[src/rtl/key_decoder_pkg.sv]
// -----------------------------------------------------------------------------
// key_decoder_pkg
//   Shared types and width helpers for the serial key decoder.
//   - key_state_t    : decoder FSM states
//   - bit_cnt_width  : width of the frame bit counter, $clog2(KEY_W+MODE_W+1)
//   - lock_cnt_width : width of the lockout timer, $clog2(LOCK_CYCLES+1)
// -----------------------------------------------------------------------------
package key_decoder_pkg;

  typedef enum logic [1:0] {
    IDLE   = 2'd0,
    RX     = 2'd1,
    ACTIVE = 2'd2,
    LOCKED = 2'd3
  } key_state_t;

  function automatic int bit_cnt_width(input int key_w, input int mode_w);
    return $clog2(key_w + mode_w + 1);
  endfunction

  function automatic int lock_cnt_width(input int lock_cycles);
    return $clog2(lock_cycles + 1);
  endfunction

  // Widths for the default configuration (KEY_W=4, MODE_W=1, LOCK_CYCLES=16).
  localparam int DEF_BIT_CNT_W  = bit_cnt_width(4, 1);
  localparam int DEF_LOCK_CNT_W = lock_cnt_width(16);

endpackage

[src/rtl/key_lockout_timer.sv]
// -----------------------------------------------------------------------------
// key_lockout_timer
//   Down-counter that measures the lockout interval. Only instantiated when
//   KEYDEC_LOCKOUT_EN is defined.
//   Ports:
//     Clk   - clock, rising edge
//     Reset - asynchronous, active-low reset
//     start - load the timer with LOCK_CYCLES
//     busy  - timer is running
//     done  - high during the last cycle of the interval (single cycle)
//   Timing: start sampled on edge E0 -> busy for cycles 1..LOCK_CYCLES, done
//   during cycle LOCK_CYCLES so the owner can leave lockout on edge E(LOCK_CYCLES).
// -----------------------------------------------------------------------------
module key_lockout_timer
  import key_decoder_pkg::*;
#(
  parameter int LOCK_CYCLES = 16
) (
  input  logic Clk,
  input  logic Reset,
  input  logic start,
  output logic busy,
  output logic done
);

  localparam int CW = lock_cnt_width(LOCK_CYCLES);

  logic [CW-1:0] cnt;

  always_ff @(posedge Clk or negedge Reset) begin
    if (!Reset) begin
      cnt <= '0;
    end else if (start) begin
      cnt <= CW'(LOCK_CYCLES);
    end else if (cnt != '0) begin
      cnt <= cnt - CW'(1);
    end
  end

  assign busy = (cnt != '0);
  assign done = (cnt == CW'(1));

endmodule

[src/rtl/key_decoder_param.sv]
// -----------------------------------------------------------------------------
// key_decoder_param
//   Serial key decoder. Shifts in a KEY_W-bit secret followed by MODE_W mode
//   bits (both MSB-first), one bit per ValidCmd. A correct frame raises Active
//   and holds Mode until Clear; a wrong frame pulses Error and bumps FailCnt.
//   Optional feature macro: KEYDEC_LOCKOUT_EN -- when defined, MAX_FAIL
//   consecutive failures enter a LOCKED state for LOCK_CYCLES cycles.
//   Ports:
//     Clk      - clock, rising edge
//     Reset    - asynchronous, active-low reset
//     ValidCmd - InputKey is valid this cycle
//     InputKey - serial key/mode bit
//     Clear    - abort current frame / deactivate
//     Active   - correct key received, held until Clear
//     Mode     - received mode field while Active, else 0
//     Error    - one-cycle pulse per failed frame
//     Locked   - lockout in progress (tied 0 without KEYDEC_LOCKOUT_EN)
//     FailCnt  - consecutive failed frames, saturating at MAX_FAIL
//   All outputs are registered.
// -----------------------------------------------------------------------------
module key_decoder_param
  import key_decoder_pkg::*;
#(
  parameter int               KEY_W       = 4,
  parameter logic [KEY_W-1:0] SECRET      = 4'b0101,
  parameter int               MODE_W      = 1,
  parameter int               MAX_FAIL    = 3,
  parameter int               LOCK_CYCLES = 16
) (
  input  logic                           Clk,
  input  logic                           Reset,
  input  logic                           ValidCmd,
  input  logic                           InputKey,
  input  logic                           Clear,
  output logic                           Active,
  output logic [MODE_W-1:0]              Mode,
  output logic                           Error,
  output logic                           Locked,
  output logic [$clog2(MAX_FAIL+1)-1:0]  FailCnt
);

  localparam int FRAME_W = KEY_W + MODE_W;
  localparam int CNT_W   = bit_cnt_width(KEY_W, MODE_W);
  localparam int FAIL_W  = $clog2(MAX_FAIL + 1);

  key_state_t          state;
  // Holds every received bit except the one arriving this cycle; the final
  // bit is taken straight from InputKey when the frame is evaluated.
  logic [FRAME_W-2:0]  shift;
  logic [CNT_W-1:0]    bit_cnt;

  logic [FRAME_W-1:0]  frame;
  logic                key_ok;
  logic                last_bit;
  logic                take_bit;
  logic [FAIL_W-1:0]   fail_next;
  logic                fail_limit;

  // NOTE: every signal driven here gets a value on every path, so no latch
  // can be inferred.
  always_comb begin
    frame      = {shift, InputKey};
    key_ok     = (frame[FRAME_W-1 -: KEY_W] == SECRET);
    last_bit   = (bit_cnt == CNT_W'(FRAME_W - 1));
    take_bit   = ValidCmd && !Clear;
    fail_next  = (FailCnt == FAIL_W'(MAX_FAIL)) ? FailCnt : FailCnt + FAIL_W'(1);
    fail_limit = (fail_next == FAIL_W'(MAX_FAIL));
  end

`ifdef KEYDEC_LOCKOUT_EN
  logic lock_start;
  logic lock_busy;
  logic lock_done;

  // Timer is armed on the same edge that records the MAX_FAIL-th failure.
  assign lock_start = (state == RX) && take_bit && last_bit && !key_ok && fail_limit;

  key_lockout_timer #(
    .LOCK_CYCLES (LOCK_CYCLES)
  ) u_lock_timer (
    .Clk   (Clk),
    .Reset (Reset),
    .start (lock_start),
    .busy  (lock_busy),
    .done  (lock_done)
  );
`else
  assign Locked = 1'b0;
`endif

  // NOTE: sequential state uses non-blocking assignments so every register
  // samples the pre-edge values, independent of statement order.
  always_ff @(posedge Clk or negedge Reset) begin
    if (!Reset) begin
      state   <= IDLE;
      shift   <= '0;
      bit_cnt <= '0;
      Active  <= 1'b0;
      Mode    <= '0;
      Error   <= 1'b0;
      FailCnt <= '0;
`ifdef KEYDEC_LOCKOUT_EN
      Locked  <= 1'b0;
`endif
    end else begin
      Error <= 1'b0;  // single-cycle pulse unless a frame fails this edge

      case (state)
        IDLE: begin
          // Clear has priority, so a simultaneous bit is discarded.
          if (take_bit) begin
            shift   <= frame[FRAME_W-2:0];
            bit_cnt <= CNT_W'(1);
            state   <= RX;
          end
        end

        RX: begin
          if (Clear) begin
            // Abort: frame discarded silently, failure history kept.
            bit_cnt <= '0;
            state   <= IDLE;
          end else if (ValidCmd) begin
            shift <= frame[FRAME_W-2:0];
            if (last_bit) begin
              // Evaluated only after the mode bits too, so frame length
              // never depends on where the key went wrong.
              bit_cnt <= '0;
              if (key_ok) begin
                state   <= ACTIVE;
                Active  <= 1'b1;
                Mode    <= frame[MODE_W-1:0];
                FailCnt <= '0;
              end else begin
                Error   <= 1'b1;
                FailCnt <= fail_next;
`ifdef KEYDEC_LOCKOUT_EN
                if (fail_limit) begin
                  state  <= LOCKED;
                  Locked <= 1'b1;
                end else begin
                  state  <= IDLE;
                end
`else
                state   <= IDLE;
`endif
              end
            end else begin
              bit_cnt <= bit_cnt + CNT_W'(1);
            end
          end
        end

        ACTIVE: begin
          if (Clear) begin
            Active <= 1'b0;
            Mode   <= '0;
            state  <= IDLE;
          end
        end

        LOCKED: begin
`ifdef KEYDEC_LOCKOUT_EN
          // ValidCmd and Clear are ignored; leave only when the timer expires.
          // The !lock_busy term recovers if the timer was ever found idle here.
          if (lock_done || !lock_busy) begin
            Locked  <= 1'b0;
            FailCnt <= '0;
            state   <= IDLE;
          end
`else
          state <= IDLE;
`endif
        end

        default: state <= IDLE;
      endcase
    end
  end

endmodule

[config.mk]
export PLATFORM = asap7
export DESIGN_NAME = key_decoder_param
export DESIGN_NICKNAME = d
export VERILOG_FILES = /design/src/rtl/key_decoder_pkg.sv /design/src/rtl/key_lockout_timer.sv /design/src/rtl/key_decoder_param.sv
export SDC_FILE = /design/constraint.sdc
export NUM_CORES = 1
export LEC_CHECK = 0
export ABC_CLOCK_PERIOD_IN_PS = 640
export BUFFER_PORTS_ARGS = -buffer_cell BUFx2_ASAP7_75t_R
export CAP_MARGIN = 20
export CORE_ASPECT_RATIO = 0.9
export CORE_MARGIN = 2
export CORE_UTILIZATION = 64
export CORNER = TC
export CTS_BUF_LIST = BUFx8_ASAP7_75t_R
export DETAILED_ROUTE_END_ITERATION = 8
export GPL_ROUTABILITY_DRIVEN = 0
export HOLD_SLACK_MARGIN = 12.0
export PLACE_DENSITY = 0.85
export SETUP_SLACK_MARGIN = 50.0
export SYNTH_ARGS = -nofsm -noshare
export SYNTH_HDL_FRONTEND = slang
export SYNTH_SLANG_ARGS = --single-unit
[constraint.sdc]
# times in ps, capacitances in fF
create_clock -name Clk -period 640 [get_ports Clk]
set_clock_uncertainty 15 [all_clocks]
set_input_delay 128 -clock Clk [delete_from_list [all_inputs] [get_ports Clk]]
set_output_delay 128 -clock Clk [all_outputs]
set_load 3 [all_outputs]
## Word-level counts from Yosys, hierarchy flattened

Cells that the tools add are included.

| operators by class | value |
|---|---|
| $add $sub $neg | 2 |
| equal/unequal tests | 15 |
| bitwise gates (word level) | 1 |
| multiplexer cells | 34 |
| reduce and logical (&&, ||, !) cells | 10 |

Operators with widths:

| cell | count |
|---|---|
| $mux 2 | 8 |
| $mux 1 | 14 |
| $ne 2x2->1 const B | 7 |
| $mux 3 | 4 |
| $mux 4 | 3 |
| $pmux 2 s4 | 1 |
| $pmux 4 s2 | 1 |
| $reduce_and 4->1 | 2 |
| $eq 2x2->1 const B | 3 |
| $ne 3x3->1 const B | 2 |
| $pmux 3 s2 | 1 |
| $reduce_and 6->1 | 1 |
| $reduce_and 5->1 | 1 |
| $eq 4x3->1 const B | 1 |
| $pmux 1 s2 | 2 |
| $reduce_bool 2->1 | 2 |
| $add 3x1->3 const B | 1 |
| $eq 3x3->1 const B | 1 |
| $reduce_and 3->1 | 1 |
| $add 2x1->2 const B | 1 |
| $eq 2x1->1 const B | 1 |
| $logic_not 2->1 | 1 |
| $logic_and 1x1->1 | 1 |
| $logic_not 1->1 | 1 |
| $not 1->1 | 1 |

| word-level totals | value |
|---|---|
| output and inout port bits | 6 |
| input port bits | 5 |
| word-level logic and storage cells | 69 |
| register bits after elaboration | 14 |

## Depth between registers and ports, before layout

Gate-level depths: netlist (run 1).

| depth | value |
|---|---|
| word-level depth | 6 |
| gate-level depth with buffers | 5 |

## Worst setup path after synthesis (run 1)

Ideal clock, no wire load.

| timing path | value |
|---|---|
| path kind | input to register |
| from | input port Clear |
| to | register Mode |
| setup time | 27.1 ps |
| stages on the path | 4 |
| data arrival time | 252.1 ps |
| slack | 345.8 ps |
| buffers on the path | 1 |
| required time | 597.9 ps |
| cells stage by stage | BUFx6f -> OR4x2 -> OR4x1 -> OAI21x1 |

| between the ends | value |
|---|---|
| cells in the longest elaborated chain, start to end | 2 |
| elaborated cells on any way between the ends | 3 |
| those cells by class | 2 x eq/ne; 1 x reduce/logical |

RTL lines:

| element | RTL line | RTL |
|---|---|---|
| start, declared | key_decoder_param.sv:34 | `input logic Clear,` |
| $ne 2x2->1 (no source line) | -- |  |
| $reduce_and 6->1 (no source line) (*) | -- |  |
| end signal, assigned | key_decoder_param.sv:132 | `Mode <= frame[MODE_W-1:0];` |
| end, declared | key_decoder_param.sv:36 | `output logic [MODE_W-1:0] Mode,` |

Every way passes the cells marked *; elsewhere a longest branch is shown, timed or not.
A chain may end at the register's enable or synchronous reset.

## Worst setup path after layout (run 1)

| timing path | value |
|---|---|
| from | register FailCnt[0] |
| to | output port FailCnt[0] |

RTL lines:

| element | RTL line | RTL |
|---|---|---|
| start, declared | key_decoder_param.sv:39 | `output logic [$clog2(MAX_FAIL+1)-1:0] FailCnt` |
| start signal, assigned | key_decoder_param.sv:136 | `FailCnt <= fail_next;` |

No word-level cell between the ends.

==> flow_metrics.env, run 1 <==
export IMPL_synth_largest_area_cell="DFFASRHQNx1_ASAP7_75t_R"
export IMPL_dr_total_vias=868
export IMPL_htree_num_levels=1
export IMPL_critPathKind="register to primary output"
export IMPL_hold_violations=0
export IMPL_worst_slack_ps=344
export IMPL_synthDistinctLibCells=28
export IMPL_fill_cells=67
export IMPL_global_route_overflow_total=0
export IMPL_nNetsFinal=115
export IMPL_fp_dieArea_um2=69.8
export IMPL_viasPerCell=6.34
export IMPL_place_inst=133
export IMPL_post_synth_instance_area_um2=12.1
export IMPL_crit_path_max_fanout=3
export IMPL_critPathCaptureType="primary output"
export IMPL_m4_routing_resource_usage_after_global_routing_pct=1.65
export IMPL_grt_max_degree=15
export IMPL_timing_final_setup_violations=0
export IMPL_p_leak_nw=9.93
export IMPL_grt_setup_unrepaired="no"
export IMPL_relSlewSlack_pct=70.5
export IMPL_wl_um=220
export IMPL_start_util_pct=71.5
export IMPL_cts_inserted_buffers=3
export IMPL_cts_path_max_buffers=2
export IMPL_drc=0
export IMPL_number_of_input_and_output_port_buffers_inserted=9
export IMPL_synthMostInstantiatedCell="DFFASRHQNx1_ASAP7_75t_R"
export IMPL_slew_violations=0
export IMPL_most_area_consuming_cells_after_synthesis="DFFASRHQNx1_ASAP7_75t_R 44%, OA21x2_ASAP7_75t_R 7.6%, NAND2x1_ASAP7_75t_R 5.8%, AOI21x1_ASAP7_75t_R 3.9%, OAI21x1_ASAP7_75t_R 3.9%"
export IMPL_fin_worst_hold_slack_ps=43.1
export IMPL_drt_first_pass_iters=2
export IMPL_final_core_utilization_pct=84.9
export IMPL_power_density_nw_per_um2=4670
export IMPL_io_pins=11
export IMPL_detail_route_antenna_nets=0
export IMPL_synth_sequential_area_ratio_pct=43.8
export IMPL_die_width_um=8.59
export IMPL_maxCapViolations=0
export IMPL_crit_slowest_cell="DFFASRHQNx1_ASAP7_75t_R"
export IMPL_detailedPlace_worstSlack_ps=319
export IMPL_dp_final_hpwl_um=172
export IMPL_hold_path_class="register to register"
export IMPL_insertion_delay_ps=43
export IMPL_m3_usage_pct=8.66
export IMPL_finalCriticalPeriod_ps=296
export IMPL_cts_num_sinks=14
export IMPL_layout_drive_gt1_share_pct=31.2
export IMPL_track_usage_pct=4.07
export IMPL_async_reset_ff_share_pct=100
export IMPL_startpoint_type="register"
export IMPL_area_delta_synth_final_pct=18.7
export IMPL_tightestPinTransition_ps=94.4
export IMPL_routed_wire_length_per_instance_um=1.61
export IMPL_timing_critical_path_cells="INVx1, BUFx2"
export IMPL_m2_usage_pct=7.79
export IMPL_sum_of_buffers_and_inverters_on_the_critical_path=2
export IMPL_post_cts_resized=0
export IMPL_cts_tree="built"
export IMPL_drt_iter0_drc=32
export IMPL_dieHeight_um=8.13
export IMPL_largest_stage_delay_worst_path_ps=66
export IMPL_synthCells=87
export IMPL_fmax_mhz=3380
export IMPL_cp_data_required_time_ps=497
export IMPL_ys_flop_type="DFFASRHQNx1_ASAP7_75t_R"
export IMPL_sum_of_negative_setup_slack_ps=0
export IMPL_floorplan_core_area_um2=16.9
export IMPL_core_rowCount=14
export IMPL_finish_cell_count_without_fillers=137
export IMPL_post_cts_repair_setup_buffers=0
export IMPL_holdBufCountCts=0
export IMPL_grt_busiest_layer="M3"
export IMPL_post_synth_cell_area_avg_um2=0.139
export IMPL_synthesis_warning_total=1
export IMPL_synth_ff_latch_count=14
export IMPL_first_pass_grt_wire_length_um=370
export IMPL_cts_reportedPaths_clkPinSlew_ps=13
export IMPL_cp_top_family="flip-flops"
export IMPL_run_status="finished clean"
export IMPL_antenna_diode_count=0
export IMPL_first_global_vias=790
export IMPL_peakVddDrop_mv=1.73
export IMPL_library_cell_used_as_clock_root_buffer="BUFx8_ASAP7_75t_R"
export IMPL_critical_path_arrival_ps=153
export IMPL_synth_top_cell_area_share_pct=43.8
export IMPL_post_route_period_util_pct=46.3
export IMPL_synth_common_cells="14 x DFFASRHQNx1_ASAP7_75t_R, 10 x INVx1_ASAP7_75t_R, 9 x OA21x2_ASAP7_75t_R"
-- routing by layer --
layer	wire length (um)	share of wire [%]
M7	0	0
M6	0	0
M5	7	3.2
M4	24	11
M3	119	54
M2	69	31
-- kinds of logic after synthesis --
logic type	share of synthesized area (%)
compound gates	23.3
buf+inv	9.87
flops	43.8
other cells	0.722
simple gates	22.3
-- final timing paths --
path | from | endpoint | slack, ps | depth (start not counted)
min reg2reg | shift[1]$_DFFE_PN0P_ | shift[2]$_DFFE_PN0P_ | 43 | 1
max in group asynchronous | Reset | bit_cnt[0]$_DFFE_PN0P_ | 521 | 1
max reg2reg | state[1]$_DFFE_PN0P_ | shift[1]$_DFFE_PN0P_ | 364 | 4
min | shift[1]$_DFFE_PN0P_ | shift[2]$_DFFE_PN0P_ | 43 | 1
min in group asynchronous | Reset | FailCnt[0]$_DFFE_PN0P_ | 73 | 1
max | FailCnt[0]$_DFFE_PN0P_ | FailCnt[0] | 344 | 2
-- power breakdown --
part	leakage [nW]	switching (mW)	internal (mW)
sequential	2.29	0.00252	0.0218
clock	0.955	0.00911	0.0211
combinational	6.68	0.00720	0.00534
-- sequential cells by signal (all words and copies together), names as in the netlist --
register  count
Error         1
state         2
shift         4
bit_cnt       3
Mode          1
Active        1
FailCnt       2
-- layout make-up --
type	count	area [um^2]	area share, %
Tie cell	15	0.656	4.56
Sequential cell	14	5.31	36.9
Clock buffer	4	0.700	4.87
Tap cell	28	0.816	5.68
Multi-Input combinational cell	53	5.53	38.4
Timing Repair Buffer	9	0.656	4.56
Inverter	14	0.714	4.97
-- per-stage QoR --
| step | total power, mW | cell area, um^2 |
|---|---|---|
| 2_1_floorplan | 0.0349 | 12.7 |
| 3_3_place_gp | 0.0367 | 13.7 |
| 3_5_place_dp | 0.0371 | 13.7 |
| 4_1_cts | 0.0669 | 14.4 |
| 5_1_grt | 0.0692 | 14.4 |
| 6_report | 0.0671 | 14.4 |
-- layout by cell type, fill, tap and decap left out --
cell / instances
DFFASRHQNx1_ASAP7_75t_R: 14
TIEHIx1_ASAP7_75t_R: 14
INVx1_ASAP7_75t_R: 10
OA21x2_ASAP7_75t_R: 9
BUFx2_ASAP7_75t_R: 9
NAND2x1_ASAP7_75t_R: 8
NOR2x1_ASAP7_75t_R: 4
AOI21x1_ASAP7_75t_R: 4
AO21x1_ASAP7_75t_R: 4
AND3x1_ASAP7_75t_R: 4
OAI21x1_ASAP7_75t_R: 4
BUFx8_ASAP7_75t_R: 4
INVx2_ASAP7_75t_R: 3
OR4x1_ASAP7_75t_R: 3
OR4x2_ASAP7_75t_R: 2
OR3x1_ASAP7_75t_R: 2
OR3x2_ASAP7_75t_R: 1
INVx5_ASAP7_75t_R: 1
AND2x2_ASAP7_75t_R: 1
NOR3x1_ASAP7_75t_R: 1
AND4x2_ASAP7_75t_R: 1
AND5x1_ASAP7_75t_R: 1
AO211x2_ASAP7_75t_R: 1
OA22x2_ASAP7_75t_R: 1
AO221x1_ASAP7_75t_R: 1
AO21x2_ASAP7_75t_R: 1
TIELOx1_ASAP7_75t_R: 1
No activity file was read; power rests on OpenSTA's default activity.
==> run 2, diff against run 1 <==
--- a/config.mk
+++ b/config.mk
@@ -5,18 +5,18 @@
 export SDC_FILE = /design/constraint.sdc
 export NUM_CORES = 1
 export LEC_CHECK = 0
-export ABC_CLOCK_PERIOD_IN_PS = 640
+export ABC_CLOCK_PERIOD_IN_PS = 240
 export BUFFER_PORTS_ARGS = -buffer_cell BUFx2_ASAP7_75t_R
 export CAP_MARGIN = 20
 export CORE_ASPECT_RATIO = 0.9
 export CORE_MARGIN = 2
-export CORE_UTILIZATION = 64
+export CORE_UTILIZATION = 53
 export CORNER = TC
 export CTS_BUF_LIST = BUFx8_ASAP7_75t_R
 export DETAILED_ROUTE_END_ITERATION = 8
 export GPL_ROUTABILITY_DRIVEN = 0
 export HOLD_SLACK_MARGIN = 12.0
-export PLACE_DENSITY = 0.85
+export PLACE_DENSITY = 0.75
 export SETUP_SLACK_MARGIN = 50.0
 export SYNTH_ARGS = -nofsm -noshare
 export SYNTH_HDL_FRONTEND = slang
==> constraint.sdc (replaced) <==
# times in ps, capacitances in fF
create_clock -name Clk -period 240 [get_ports Clk]
set_clock_uncertainty 15 [all_clocks]
set_input_delay 48 -clock Clk [delete_from_list [all_inputs] [get_ports Clk]]
set_output_delay 48 -clock Clk [all_outputs]
set_load 3 [all_outputs]
==> run 2 against run 1 <==
Die area rose by 11%. First-iteration DRC count shrank 81%. Sequential share of layout area fell by 5.5 points. Global-route usage rose by 0.20 points. Combinational power grew to 3.9 times the previous value. Final area rose by 18%. Critical path type is now register to register. Final cell count increased by 20%. Wire length grew 18%. Largest power group unchanged.
==> flow_metrics.env, run 2 (synthesis results as in run 1) <==
export IMPL_drt_first_pass_iters=2
export IMPL_grt_setup_unrepaired="yes"
export IMPL_number_of_input_and_output_port_buffers_inserted=9
export IMPL_m3_usage_pct=9.30
export IMPL_fp_dieArea_um2=77.1
export IMPL_top_regs="shift x4, bit_cnt x3"
export IMPL_first_pass_grt_wire_length_um=406
export IMPL_slew_violations=0
export IMPL_largest_reg_flops=4
export IMPL_sum_of_negative_setup_slack_ps=0
export IMPL_htree_num_levels=1
export IMPL_cts_inserted_buffers=3
export IMPL_dp_final_hpwl_um=170
export IMPL_cts_reportedPaths_clkPinSlew_ps=14
export IMPL_start_util_pct=56.5
export IMPL_largest_register="shift"
export IMPL_cp_depth=5
export IMPL_fmax_mhz=4390
export IMPL_dieHeight_um=8.54
export IMPL_timing_critical_path_cells="BUFx6f, INVx5, OR4x2, OR4x1, OAI21x1"
export IMPL_layout_drive_gt1_share_pct=45.5
export IMPL_layout_common_cells="22 x BUFx3_ASAP7_75t_R, 14 x DFFASRHQNx1_ASAP7_75t_R, 14 x TIEHIx1_ASAP7_75t_R"
export IMPL_dr_total_vias=941
export IMPL_tightestPinTransition_ps=64.5
export IMPL_viasPerCell=5.74
export IMPL_largest_stage_delay_worst_path_ps=59
export IMPL_area_delta_synth_final_pct=39.6
export IMPL_global_route_overflow_total=0
export IMPL_core_rowCount=16
export IMPL_track_usage_pct=4.28
export IMPL_io_pins=11
export IMPL_antenna_diode_count=0
export IMPL_m2_usage_pct=8.46
export IMPL_min_path_cells=2
export IMPL_power_density_nw_per_um2=11300
export IMPL_startpoint_type="register"
export IMPL_timing_final_setup_violations=0
export IMPL_grt_max_degree=15
export IMPL_critPathCaptureType="register"
export IMPL_cp_top_family="simple AND/OR/NAND/NOR gates"
export IMPL_drc=0
export IMPL_critical_path_arrival_ps=240
export IMPL_seqCellArea_um2=5.31
export IMPL_post_route_period_util_pct=94.9
export IMPL_crit_slowest_cell="DFFASRHQNx1_ASAP7_75t_R"
export IMPL_hold_path_class="primary input to register"
export IMPL_floorplan_core_area_um2=21.5
export IMPL_drt_iter0_drc=6
export IMPL_die_width_um=9.04
export IMPL_mostFrequentLayoutCell="BUFx3_ASAP7_75t_R"
export IMPL_cts_num_sinks=14
export IMPL_cts_path_max_buffers=2
export IMPL_peakVddDrop_mv=5.46
export IMPL_cts_tree="built"
export IMPL_routed_wire_length_per_instance_um=1.59
export IMPL_multi_input_area_um2=5.64
export IMPL_library_cell_used_as_clock_root_buffer="BUFx8_ASAP7_75t_R"
export IMPL_hold_violations=0
export IMPL_maxCapViolations=0
export IMPL_run_status="finished clean"
export IMPL_sum_of_buffers_and_inverters_on_the_critical_path=2
export IMPL_ff2ff_path_depth=5
export IMPL_relSlewSlack_pct=79.8
export IMPL_wl_um=260
export IMPL_design_power_total_uw=192
export IMPL_nNetsFinal=138
export IMPL_critPathKind="register to register"
export IMPL_first_global_vias=882
export IMPL_detail_route_antenna_nets=0
export IMPL_fill_cells=90
export IMPL_finalCriticalPeriod_ps=228
export IMPL_cp_data_required_time_ps=252
export IMPL_m4_routing_resource_usage_after_global_routing_pct=1.57
export IMPL_insertion_delay_ps=44
export IMPL_grt_busiest_layer="M3"
export IMPL_crit_path_max_fanout=5
export IMPL_p_leak_nw=14.4
==> run 2: cell count changes in the layout (fill, tap and decap cells not counted), sizes merged <==
cell  change
BUF      +23
==> run 2: worst reg2reg max path, stage by stage, from the launching register on <==
cell	delay, ps
DFFASRHQNx1_ASAP7_75t_R	59
BUFx6f_ASAP7_75t_R	23
INVx5_ASAP7_75t_R	7
OR4x2_ASAP7_75t_R	50
OR4x1_ASAP7_75t_R	46
OAI21x1_ASAP7_75t_R	10
==> run 2: layer usage <==
metal  wire, um  vias up
M1            -      367
M2           86      501
M3          141       61
M4           23       12
M5            8        0
M6            0        0
M7            0        -
==> run 2: final timing paths <==
path | from | to | slack [ps]
worst max register to register | state[1]$_DFFE_PN0P_ | Mode$_DFFE_PN0P_ | 12
worst max-delay path | state[1]$_DFFE_PN0P_ | Mode$_DFFE_PN0P_ | 12
min in group asynchronous | Reset | bit_cnt[2]$_DFFE_PN0P_ | 24
max in group asynchronous | Reset | FailCnt[0]$_DFFE_PN0P_ | 168
worst min register to register | shift[1]$_DFFE_PN0P_ | shift[2]$_DFFE_PN0P_ | 57
worst min-delay path | InputKey | shift[0]$_DFFE_PN0P_ | 15
==> run 2: through the flow <==
stage / area [um^2] / utilization [%] / hold WS [ps] / cells / worst slack [ps]
6_report: 16.9 / 78.8 / 15.0 / 164 / 12.3
5_1_grt: 16.9 / 78.8 / 16.3 / 164 / 9.20
4_1_cts: 16.6 / 77.3 / 15.2 / 161 / 15.3
3_5_place_dp: 14.7 / 68.5 / 41.5 / 146 / 7.90
2_1_floorplan: 12.7 / - / 11.8 / 100 / 10.9
3_3_place_gp: 14.7 / 68.5 / 41.4 / 146 / 10.2
==> run 2: area by class of cell <==
type / instances / share of cell area [%]
timing repair buffer: 32 / 17.4
multi-input combinational: 53 / 33.4
clock buffer: 4 / 4.14
sequential: 14 / 31.4
tap: 32 / 5.52
tie: 15 / 3.88
inverter: 14 / 4.31
==> run 2: power breakdown <==
part / switching (mW) / total, mW / internal, mW
combinational: 0.0241 / 0.0482 / 0.0241
sequential: 0.00473 / 0.0628 / 0.0581
clock: 0.0243 / 0.0805 / 0.0562
==> run 2: repair_timing <==
action,in CTS,in global routing
endpoints found under the setup margin,19,19
hold buffers,2,0
pin swaps,3,4
endpoints found under the hold margin,14,0
resized for setup,8,1
setup buffers,9,3
==> run 3, diff against run 2 <==
--- a/config.mk
+++ b/config.mk
@@ -5,18 +5,19 @@
 export SDC_FILE = /design/constraint.sdc
 export NUM_CORES = 1
 export LEC_CHECK = 0
+export ABC_AREA = 1
 export ABC_CLOCK_PERIOD_IN_PS = 240
 export BUFFER_PORTS_ARGS = -buffer_cell BUFx2_ASAP7_75t_R
 export CAP_MARGIN = 20
 export CORE_ASPECT_RATIO = 0.9
 export CORE_MARGIN = 2
-export CORE_UTILIZATION = 53
+export CORE_UTILIZATION = 54
 export CORNER = TC
 export CTS_BUF_LIST = BUFx8_ASAP7_75t_R
 export DETAILED_ROUTE_END_ITERATION = 8
 export GPL_ROUTABILITY_DRIVEN = 0
 export HOLD_SLACK_MARGIN = 12.0
-export PLACE_DENSITY = 0.75
+export PLACE_DENSITY = 0.76
 export SETUP_SLACK_MARGIN = 50.0
 export SYNTH_ARGS = -nofsm -noshare
 export SYNTH_HDL_FRONTEND = slang
==> run 3 against run 2 <==
Power is 91% higher. Largest power group is now combinational cells. Global-route usage is 0.30 points lower. Largest cell class unchanged. Critical path type unchanged. Via count is 5.3% higher. Non-clock buffer count is 4 higher.
==> flow_metrics.env, run 3 <==
export IMPL_dp_final_hpwl_um=179
export IMPL_fmax_mhz=4260
export IMPL_cts_inserted_buffers=3
export IMPL_finish_cell_count_without_fillers=182
export IMPL_synthesis_warning_total=1
export IMPL_detail_route_wirelength_m2_um=82
export IMPL_m4_wirelength_um=27
export IMPL_htree_num_levels=1
export IMPL_maxCapViolations=0
export IMPL_synthDistinctLibCells=24
export IMPL_viasPerCell=5.45
export IMPL_layout_common_cells="23 x BUFx3_ASAP7_75t_R, 14 x DFFASRHQNx1_ASAP7_75t_R, 14 x TIEHIx1_ASAP7_75t_R, 14 x INVx1_ASAP7_75t_R, 11 x NAND2x1_ASAP7_75t_R"
export IMPL_drc=0
export IMPL_hold_path_class="primary input to asynchronous set/reset pin"
export IMPL_p_leak_nw=16.7
export IMPL_critical_path_arrival_ps=245
export IMPL_cts_num_sinks=14
export IMPL_drt_iter0_drc=15
export IMPL_floorplan_core_area_um2=21.7
export IMPL_post_synth_cell_area_avg_um2=0.129
export IMPL_cp_data_required_time_ps=250
export IMPL_peakVddDrop_mv=9.03
export IMPL_global_route_overflow_total=0
export IMPL_timing_critical_path_mode_cell="NOR2x2_ASAP7_75t_R"
export IMPL_first_global_vias=954
export IMPL_routed_wire_length_per_instance_um=1.44
export IMPL_nNetsFinal=156
export IMPL_async_reset_ff_share_pct=100
export IMPL_most_area_consuming_cells_after_synthesis="DFFASRHQNx1_ASAP7_75t_R 42%, NAND2x1_ASAP7_75t_R 9.0%, NOR2x1_ASAP7_75t_R 8.3%, AOI21x1_ASAP7_75t_R 6.4%, INVx1_ASAP7_75t_R 5.9%"
export IMPL_library_cell_used_as_clock_root_buffer="BUFx8_ASAP7_75t_R"
export IMPL_start_util_pct=58.5
export IMPL_detail_route_antenna_nets=0
export IMPL_layout_drive_gt1_share_pct=41.3
export IMPL_timing_final_setup_violations=0
export IMPL_first_pass_grt_wire_length_um=405
export IMPL_hold_violations=0
export IMPL_insertion_delay_ps=43
export IMPL_relSlewSlack_pct=80.9
export IMPL_largest_reg_flops=4
export IMPL_drt_first_pass_iters=2
export IMPL_io_pins=11
export IMPL_die_width_um=9.11
export IMPL_cts_reportedPaths_clkPinSlew_ps=13
export IMPL_cp_top_family="simple AND/OR/NAND/NOR gates"
export IMPL_finalCriticalPeriod_ps=235
export IMPL_track_usage_pct=3.98
export IMPL_ys_flop_type="DFFASRHQNx1_ASAP7_75t_R"
export IMPL_critPathKind="register to register"
export IMPL_synth_sequential_area_ratio_pct=41.8
export IMPL_timing_critical_path_cells="BUFx3, NOR2x2, NAND2x2, NOR2x2, NOR2x2, BUFx6f, OAI21x1"
export IMPL_area_delta_synth_final_pct=46.3
export IMPL_fp_dieArea_um2=78.3
export IMPL_cts_tree="built"
export IMPL_number_of_input_and_output_port_buffers_inserted=9
export IMPL_grt_max_degree=15
export IMPL_startpoint_type="register"
export IMPL_synth_largest_area_cell="DFFASRHQNx1_ASAP7_75t_R"
export IMPL_core_rowCount=16
export IMPL_synthMostInstantiatedCell="INVx1_ASAP7_75t_R"
export IMPL_crit_path_max_fanout=5
export IMPL_wl_um=262
export IMPL_largest_stage_delay_worst_path_ps=67
export IMPL_post_synth_instance_area_um2=12.7
export IMPL_sum_of_buffers_and_inverters_on_the_critical_path=2
export IMPL_run_status="finished clean"
export IMPL_final_core_utilization_pct=85.6
export IMPL_largest_register="shift"
export IMPL_place_inst=158
export IMPL_synth_ff_latch_count=14
export IMPL_mostFrequentLayoutCell="BUFx3_ASAP7_75t_R"
export IMPL_tightestPinTransition_ps=61.2
export IMPL_power_density_nw_per_um2=19700
export IMPL_crit_slowest_cell="DFFASRHQNx1_ASAP7_75t_R"
export IMPL_synthCells=98
export IMPL_top_regs="shift x4, bit_cnt x3"
export IMPL_slew_violations=0
export IMPL_sum_of_negative_setup_slack_ps=0
export IMPL_critPathCaptureType="register"
export IMPL_dr_total_vias=991
export IMPL_dieHeight_um=8.60
export IMPL_grt_setup_unrepaired="yes"
export IMPL_cts_path_max_buffers=2
export IMPL_post_route_period_util_pct=97.8
export IMPL_wl_m3_um=146
export IMPL_fill_cells=95
export IMPL_antenna_diode_count=0
export IMPL_synth_common_cells="17 x INVx1_ASAP7_75t_R, 14 x DFFASRHQNx1_ASAP7_75t_R, 13 x NAND2x1_ASAP7_75t_R"
export IMPL_synth_top_cell_area_share_pct=41.8
==> run 3: final timing paths <==
kind                       cells after the start                      to  slack, ps                   start
setup / recovery                               7  bit_cnt[1]$_DFFE_PN0P_          5    state[0]$_DFFE_PN0P_
hold / removal                                 3    shift[1]$_DFFE_PN0P_         25                   Reset
setup reg to reg                               7  bit_cnt[1]$_DFFE_PN0P_          5    state[0]$_DFFE_PN0P_
hold reg to reg                                2  FailCnt[1]$_DFFE_PN0P_         57  FailCnt[1]$_DFFE_PN0P_
max in group asynchronous                      3  bit_cnt[1]$_DFFE_PN0P_        169                   Reset
min in group Clk                               3    shift[0]$_DFFE_PN0P_         27                InputKey
==> run 3: metal layers <==
metal  part of all wire (%)  GRT usage, %
M7                        0             0
M4                       10          1.84
M2                       31          7.32
M3                       56          8.72
M6                        0             0
M5                      1.9          1.23
==> run 3: through the flow <==
stage	power [mW]	hold WS (ps)	instance area, um^2	setup WS, ps
6_report	0.366	24.8	18.6	5.16
5_1_grt	0.377	25.9	18.6	0.355
3_5_place_dp	0.246	41.7	15.4	-6.36
2_1_floorplan	0.213	11.8	13.3	-0.815
4_1_cts	0.347	25.8	17.8	2.11
3_3_place_gp	0.244	41.5	15.4	-2.59
==> run 3: worst reg2reg max path, stage by stage, from the launching register on <==
cell and delay, ps:
DFFASRHQNx1_ASAP7_75t_R 67, BUFx3_ASAP7_75t_R 30, NOR2x2_ASAP7_75t_R 23, NAND2x2_ASAP7_75t_R 16, NOR2x2_ASAP7_75t_R 15, NOR2x2_ASAP7_75t_R 17, BUFx6f_ASAP7_75t_R 22, OAI21x1_ASAP7_75t_R 12
==> run 3: final cells by class <==
cell class | count | area (um^2) | area share [%]
multi-input cells | 61 | 6.47 | 34.9
well taps | 32 | 0.933 | 5.03
flip-flops and latches | 14 | 5.31 | 28.6
repair buffers | 36 | 3.47 | 18.7
tie cells | 15 | 0.656 | 3.53
inverters | 20 | 1.02 | 5.50
clock buffers | 4 | 0.700 | 3.77
==> run 3: where the power goes <==
group          total (mW)  switching [mW]  internal [mW]
registers          0.0965          0.0136         0.0829
clock network      0.0800          0.0237         0.0562
logic               0.190          0.0985         0.0911
==> run 3: cell families (layout without fill, tap and decap cells) <==
kind of cell	after synthesis	count (layout)	synth area share [%]
and+or+nand+nor	39	39	30.5
AOI/OAI and AO/OA	21	21	17.5
buffers and inverters	21	60	8.28
DFF	14	14	41.8
other	2	15	0.690
xor gates and xnor gates	1	1	1.26
==> run 3: what timing repair did <==
| item | CTS | global route |
|---|---|---|
| hold endpoints to repair | 14 | 0 |
| gates resized for setup | 12 | 4 |
| hold buffers | 2 | 0 |
| setup buffers | 13 | 5 |
| pin swaps | 4 | 7 |
| endpoints found under the setup margin | 19 | 19 |
